## src/rtl/trace_pkg.sv

```systemverilog
// Shared trace types: item layout, collector FSM states, control-transfer opcodes.
// Latency: n/a (types and constants only).
// Backpressure: n/a.
package trace_pkg;

  localparam int TRACE_PC_W = 64;

  // One captured trace item as it leaves the collector: {pc, instr}.
  typedef struct packed {
    logic [TRACE_PC_W-1:0] pc;
    logic [31:0]           instr;
  } trace_item_t;

  typedef enum logic [1:0] {
    IDLE  = 2'd0,
    RUN   = 2'd1,
    FLUSH = 2'd2
  } collector_state_t;

  // Branch/jump major opcodes, shared with the trace filter.
  localparam logic [6:0] OPC_BRANCH = 7'b1100011;
  localparam logic [6:0] OPC_JAL    = 7'b1101111;
  localparam logic [6:0] OPC_JALR   = 7'b1100111;

  function automatic logic is_cti(input logic [31:0] ins);
    return (ins[6:0] == OPC_BRANCH) || (ins[6:0] == OPC_JAL) || (ins[6:0] == OPC_JALR);
  endfunction

endpackage

```

## src/rtl/trace_fifo.sv

```systemverilog
// Synchronous first-word-fall-through FIFO with occupancy level.
// Latency: a word written at edge N is visible on dat_o/vld_o in cycle N+1.
// Backpressure: writes into a full FIFO are dropped unless a read happens in the same cycle.
//
// Ports: push_i/push_dat_i write side; pop_i read side (ignored when empty);
//        dat_o/vld_o head of queue (dat_o is 0 when empty); full_o; level_o occupancy.
module trace_fifo #(
  parameter int WIDTH = 96,
  parameter int DEPTH = 16
) (
  input  logic                     clk,
  input  logic                     rst_n,
  input  logic                     push_i,
  input  logic [WIDTH-1:0]         push_dat_i,
  input  logic                     pop_i,
  output logic [WIDTH-1:0]         dat_o,
  output logic                     vld_o,
  output logic                     full_o,
  output logic [$clog2(DEPTH):0]   level_o
);

  localparam int AW = $clog2(DEPTH);
  localparam int LW = AW + 1;

  logic [WIDTH-1:0] mem_q [DEPTH];
  logic [AW-1:0]    wr_ptr_q, rd_ptr_q;
  logic [LW-1:0]    level_q;
  logic             wr_en, rd_en;

  assign vld_o   = (level_q != '0);
  assign full_o  = (level_q == LW'(DEPTH));
  assign level_o = level_q;
  // A full FIFO still accepts a write when the head leaves in the same cycle.
  assign wr_en   = push_i & (~full_o | pop_i);
  assign rd_en   = pop_i & vld_o;
  // Gate the head so the output reads 0 while empty (incl. right after reset).
  assign dat_o   = vld_o ? mem_q[rd_ptr_q] : '0;

  // Storage needs no reset: it is only observed through level_q.
  always_ff @(posedge clk) begin
    if (wr_en) mem_q[wr_ptr_q] <= push_dat_i;
  end

  // Pointers wrap naturally (DEPTH is a power of two); level tells full from empty.
  always_ff @(posedge clk or negedge rst_n) begin
    if (!rst_n) begin
      wr_ptr_q <= '0;
      rd_ptr_q <= '0;
      level_q  <= '0;
    end else begin
      if (wr_en) wr_ptr_q <= wr_ptr_q + AW'(1);
      if (rd_en) rd_ptr_q <= rd_ptr_q + AW'(1);
      case ({wr_en, rd_en})
        2'b10:   level_q <= level_q + LW'(1);
        2'b01:   level_q <= level_q - LW'(1);
        default: level_q <= level_q;
      endcase
    end
  end

endmodule

```

## src/rtl/trace_collector.sv

```systemverilog
// Captures kept retired instructions {pc, instr} and streams them as fixed-length packets.
// Latency: an item captured at edge N is offered on m_tvalid in cycle N+1; one beat/cycle.
// Backpressure: m_tready=0 holds m_tdata/m_tlast; kept items arriving at a full FIFO are lost (overflow).
//
// Ports: en capture enable; flush closes the current packet; instr_valid/pc/instr/drop_instr
//        from the filter; m_tdata/m_tvalid/m_tready/m_tlast stream master; fifo_level,
//        overflow (sticky loss flag), busy status.
// Optional: TRACE_COLLECTOR_LOST_COUNT_EN adds lost_count, a saturating count of lost items.
module trace_collector
  import trace_pkg::*;
#(
  parameter int FIFO_DEPTH = 16,
  parameter int PACKET_LEN = 8,
  parameter int PC_WIDTH   = 64
) (
  input  logic                          clk,
  input  logic                          rst_n,
  input  logic                          en,
  input  logic                          flush,
  input  logic                          instr_valid,
  input  logic [PC_WIDTH-1:0]           pc,
  input  logic [31:0]                   instr,
  input  logic                          drop_instr,
  output logic [PC_WIDTH+31:0]          m_tdata,
  output logic                          m_tvalid,
  input  logic                          m_tready,
  output logic                          m_tlast,
  output logic [$clog2(FIFO_DEPTH):0]   fifo_level,
  output logic                          overflow,
  output logic                          busy
`ifdef TRACE_COLLECTOR_LOST_COUNT_EN
  ,
  output logic [31:0]                   lost_count
`endif
);

  localparam int LW = $clog2(FIFO_DEPTH) + 1;
  localparam int CW = $clog2(PACKET_LEN) + 1;
  localparam logic [CW-1:0] LAST_IDX = CW'(PACKET_LEN - 1);
  localparam logic [LW-1:0] ONE_LEFT = LW'(1);

  collector_state_t state_q, state_d;
  logic [CW-1:0]    pkt_cnt_q, pkt_cnt_d;
  logic             overflow_q, overflow_d;
  logic             push, pop, fifo_full, fifo_empty, lost, flush_exit, flush_empty;

  assign push        = instr_valid & en & ~drop_instr & (state_q != FLUSH);
  assign pop         = m_tvalid & m_tready;
  assign fifo_empty  = (fifo_level == '0);
  assign lost        = push & fifo_full & ~pop;
  // Leaving FLUSH: the pop that takes the final buffered item.
  assign flush_exit  = (state_q == FLUSH) & pop & (fifo_level == ONE_LEFT);
  // Flush with nothing buffered only realigns the packet counter.
  assign flush_empty = flush & (state_q != FLUSH) & fifo_empty;

  trace_fifo #(
    .WIDTH (PC_WIDTH + 32),
    .DEPTH (FIFO_DEPTH)
  ) u_fifo (
    .clk        (clk),
    .rst_n      (rst_n),
    .push_i     (push),
    .push_dat_i ({pc, instr}),
    .pop_i      (pop),
    .dat_o      (m_tdata),
    .vld_o      (m_tvalid),
    .full_o     (fifo_full),
    .level_o    (fifo_level)
  );

  // Gated by m_tvalid so nothing is flagged while there is no beat.
  assign m_tlast  = m_tvalid & ((pkt_cnt_q == LAST_IDX) |
                                ((state_q == FLUSH) & (fifo_level == ONE_LEFT)));
  assign overflow = overflow_q;
  assign busy     = (state_q != IDLE) | ~fifo_empty;

  always_comb begin
    state_d    = state_q;
    pkt_cnt_d  = pkt_cnt_q;
    overflow_d = overflow_q;

    unique case (state_q)
      IDLE: begin
        if (flush && !fifo_empty) state_d = FLUSH;
        else if (en)              state_d = RUN;
      end
      RUN: begin
        if (flush && !fifo_empty)   state_d = FLUSH;
        else if (!en && fifo_empty) state_d = IDLE;
      end
      FLUSH: begin
        if (flush_exit) state_d = IDLE;
      end
      default: state_d = IDLE;
    endcase

    if (pop)         pkt_cnt_d = m_tlast ? '0 : pkt_cnt_q + CW'(1);
    if (flush_empty || flush_exit) pkt_cnt_d = '0;

    if (lost)       overflow_d = 1'b1;
    if (flush_exit) overflow_d = 1'b0;
  end

  always_ff @(posedge clk or negedge rst_n) begin
    if (!rst_n) begin
      state_q    <= IDLE;
      pkt_cnt_q  <= '0;
      overflow_q <= 1'b0;
    end else begin
      state_q    <= state_d;
      pkt_cnt_q  <= pkt_cnt_d;
      overflow_q <= overflow_d;
    end
  end

`ifdef TRACE_COLLECTOR_LOST_COUNT_EN
  logic [31:0] lost_q, lost_d;

  always_comb begin
    lost_d = lost_q;
    if (lost && lost_q != 32'hFFFF_FFFF) lost_d = lost_q + 32'd1;
    if (flush_exit)                      lost_d = '0;
  end

  always_ff @(posedge clk or negedge rst_n) begin
    if (!rst_n) lost_q <= '0;
    else        lost_q <= lost_d;
  end

  assign lost_count = lost_q;
`endif

endmodule

```

## config.mk

```make
export PLATFORM = asap7
export DESIGN_NAME = trace_collector
export DESIGN_NICKNAME = d
export VERILOG_FILES = /design/src/rtl/trace_pkg.sv /design/src/rtl/trace_fifo.sv /design/src/rtl/trace_collector.sv
export SDC_FILE = /design/constraint.sdc
export NUM_CORES = 2
export LEC_CHECK = 0
export BUFFER_PORTS_ARGS = -buffer_cell BUFx3_ASAP7_75t_R
export CORE_ASPECT_RATIO = 0.8
export CORE_MARGIN = 1
export CORE_UTILIZATION = 42
export CORNER = TC
export DETAILED_ROUTE_END_ITERATION = 10
export PLACE_DENSITY = 0.68
export SLEW_MARGIN = 20
export SYNTH_ARGS = -nofsm -noshare
export SYNTH_HDL_FRONTEND = slang
export SYNTH_SLANG_ARGS = --single-unit
```

## constraint.sdc

```tcl
# times in ps, capacitances in fF
create_clock -name clk -period 490 [get_ports clk]
set_clock_uncertainty 15 [all_clocks]
set_input_delay 0 -clock clk [delete_from_list [all_inputs] [get_ports clk]]
set_output_delay 0 -clock clk [all_outputs]
set_load 1 [all_outputs]
```

==> impl_metrics.csv <==
group,metric,value,unit
status,status,"finished with violations",
status,violations,"setup timing",
power_and_ir_drop,power_frac_seq,0.392,
power_and_ir_drop,p_leak,1054,nW
die,start_util,0.4226,
power_and_ir_drop,p_comb_frac,0.418,
cts,cts_buffers,81,
global_routing,grt_pass1_wl,35360,um
cts,htreeDepth,3,
synth,ys_ff_latch,1556,
synth,yosys_warnings,1,
synth,synthesis.area,0.001040,mm2
cts,root_buffer,"BUFx16f",
layout,multi_input_area,479.8,um2
die,die-area,0.002680,mm2
layout,nFillCells,11550,
worst_hold_path,hold_class,"in2reg",
critical_path,crit_type,"reg2out",
layout,antenna_cells,0,
die,die_x,57.63,um
sta,worst_slack,-25.01,ps
cts,clk_path_buf_depth,3,
layout,instances_no_fill,9249,
power_and_ir_drop,vdd.ir_drop.worst,0.007486,V
placed_design,dp_hpwl,13660,um
synth,yosysTopAreaCell,"DFFHQNx1",
critical_path,crit_slowest_cell,"DFFASRHQNx1",
sta,relSlewSlack,0.1832,
synth,synthMostInstantiatedCell,"DFFHQNx1",
global_routing,grt-ovfl-total,0,
cts,clk_latency,108,ps
sta,fin_crit_sh,1.051,
synth,synth_cell_types,35,
sta,setup_violations,7,
synth,synth.top_cell.area_share,0.4307,
critical_path,crit_chain,"BUFx10, BUFx3, BUFx12f, NAND2x1, OA211x2, OA33x2, AND3x1, BUFx3",
cts,cts_num_sinks,1556,
layout,regArea,455.5,um2
layout,drive_above_1_share,0.3036,
power_and_ir_drop,power.density,16010,mW/mm2
critical_path,critPathLaunchType,"flop",
synth,postSynth.asyncResetShare,0.01285,
critical_path,slowest_delay,69,ps
sta,worstMarginPinSlew,261.4,ps
critical_path,cp_max_fo,108,
sta,rsz0062_at_grt,"yes",
layout,area_delta_synth_final,10.55,%
die,pin_count,208,
synth,synth_ff_type,"DFFHQNx1",
layout,fin_nets,8791,
sta,final_hold_viol_count,0,
sta,fin_crit,515.0,ps
cts,clk_pin_slew,20,ps
global_routing,grt_max_degree,184,
power_and_ir_drop,clkPwrFrac,0.191,
routing,vias_per_cell,7.882,
synth,ys_seq_area_frac,0.4380,
power_and_ir_drop,p_int,12.68,mW
critical_path,cpMostUsedCell,"BUFx3",
synth,synth.avg_cell_area,0.1285,um2
global_routing,grt_pass1_vias,63370,
routing,route.detailed.drc,0,
routing,wire_per_inst,2.605,um
routing,drt_first_pass_iters,4,
synth,synth_common_cells,"DFFHQNx1, NOR2x1, AO21x1, NAND2x1, INVx1",
routing,ant_nets,0,
placed_design,finalWeightedCongestion,0.5502,
power_and_ir_drop,p_total,18.41,mW
placed_design,dp_cells,8274,
critical_path,critPathCaptureType,"output pin",
sta,final_max_slew_viol_count,0,
die,core.rowCount,164,
power_and_ir_drop,netSwitchingPower,5.719,mW
routing,vias,72900,
critical_path,worstPathArrival,500,ps
sta,maxClockFrequency,1942,MHz
global_routing,globalRouteTotalUtil,0.1018,
placed_design,portBuffers,207,
job,drv_cap,0,
routing,drt_iter0_drc,2033,
cts,cts_tree,"done",
critical_path,required,475,ps
synth,synth_area_leaders,"DFFHQNx1, NOR2x1, AO21x1",
die,die_h,46.50,um
die,coreArea,0.002460,mm2
synth,netlist_instances,8095,
routing,drt-total-wl,24100,um
power_and_ir_drop,switching_share,0.3107,
[final timing paths]
path | from | endpoint | slack, ps | cells past startpoint
hold / removal | instr[31] | u_fifo.mem_q[2][31]$_DFFE_PP_ | 11 | 7
setup / recovery | u_fifo.rd_ptr_q[0]$_DFFE_PN0P_ | m_tdata[11] | -25 | 8
min in group asynchronous | rst_n | u_fifo.level_o[3]$_DFFE_PN0P_ | 26 | 10
max in group asynchronous | rst_n | u_fifo.rd_ptr_q[3]$_DFFE_PN0P_ | 385 | 10
setup reg to reg | u_fifo.level_o[4]$_DFFE_PN0P_ | u_fifo.mem_q[13][60]$_DFFE_PP_ | 36 | 9
hold reg to reg | pkt_cnt_q[3]$_DFFE_PN0P_ | pkt_cnt_q[3]$_DFFE_PN0P_ | 41 | 1
[logic make-up after synthesis]
kind of cell | Yosys count | synth area share
AO/OA/AOI/OAI | 2516 | 0.2473
XOR/XNOR | 11 | 0.001697
buffers and inverters | 1538 | 0.1043
flip-flops | 1556 | 0.4380
other | 1 | 0.00004206
AND/OR/NAND/NOR | 2473 | 0.2087
[worst max-delay path: cells and delay by family, from the launching register on]
family / cells / cell delay (ps)
simple gates: 2 / 76
compound gates: 2 / 64
buf+inv: 4 / 104
flops: 1 / 69
[routing by layer]
layer,up-vias,global-route usage,wire [um]
M7,-,0,0
M3,4431,0.1983,11130
M2,40170,0.2648,9843
M1,28010,-,-
M5,0,0.01404,438
M4,296,0.01838,2680
M6,0,0,0
[flip-flops by register name (all words and copies together) (netlist names)]
signal and count:
overflow 1, pkt_cnt_q 4, state_q 2, u_fifo.level_o 5, u_fifo.mem_q 1536, u_fifo.rd_ptr_q 4, u_fifo.wr_ptr_q 4
[final cells by class]
| class | count | share of cell area |
|---|---|---|
| sequential | 1556 | 0.3962 |
| clock inverter | 12 | 0.001180 |
| timing repair buffer | 1240 | 0.1007 |
| tap | 494 | 0.01253 |
| multi-input combinational | 5000 | 0.4174 |
| tie | 20 | 0.0007610 |
| clock buffer | 138 | 0.04112 |
| inverter | 789 | 0.03012 |
[timing repair]
item,in CTS,in global routing
setup buffers,1,28
gates resized for setup,30,143
hold endpoints to repair,1575,0
pin swaps,0,43
hold buffers,763,0
cloned,3,27
setup endpoints to repair,75,89
[placed cells by master, fill, tap and decap left out, types with 4 or more instances in the layout]
cell and n:
BUFx3 319, TIEHIx1 20, NAND2x2 58, BUFx24 104, BUFx10 39, BUFx6f 80, BUFx16f 20, AND2x2 16
OA33x2 192, AO21x1 1348, DFFHQNx1 1536, XNOR2x2 10, OR2x2 6, INVx1 787, AND3x2 6, BUFx2 775
BUFx8 5, NAND2x1 911, NOR2x1 1354, OA21x2 193, BUFx4f 21, AND4x1 8, INVx3 6, OR3x1 4
AND3x4 4, BUFx12f 14, DFFASRHQNx1 20, AND4x2 8, AND3x1 90, OA211x2 771
[power groups by stage]
stage	clock, mW	sequential, mW	combinational [mW]
6_report	3.51	7.21	7.68
5_1_grt	3.63	7.28	8.03
4_1_cts	3.52	7.21	7.21
3_5_place_dp	0	7.34	6.97
3_3_place_gp	0	7.32	6.93
2_1_floorplan	0	7.24	5.93
[stage by stage]
stage	hold slack (ps)	cell area, um2	TNS, ps	setup WS [ps]	util
6_report	11.18	1150	-120.4	-25.01	0.4672
4_1_cts	0.09800	1131	-3.639	-1.968	0.4595
3_3_place_gp	-6.076	1025	0	59.56	0.4165
3_5_place_dp	-6.716	1025	0	62.93	0.4165
2_1_floorplan	-36.16	1041	0	178.1	-
5_1_grt	7.647	1150	-197.7	-21.12	0.4672
Note: power is estimated with default switching activity, not from simulation.
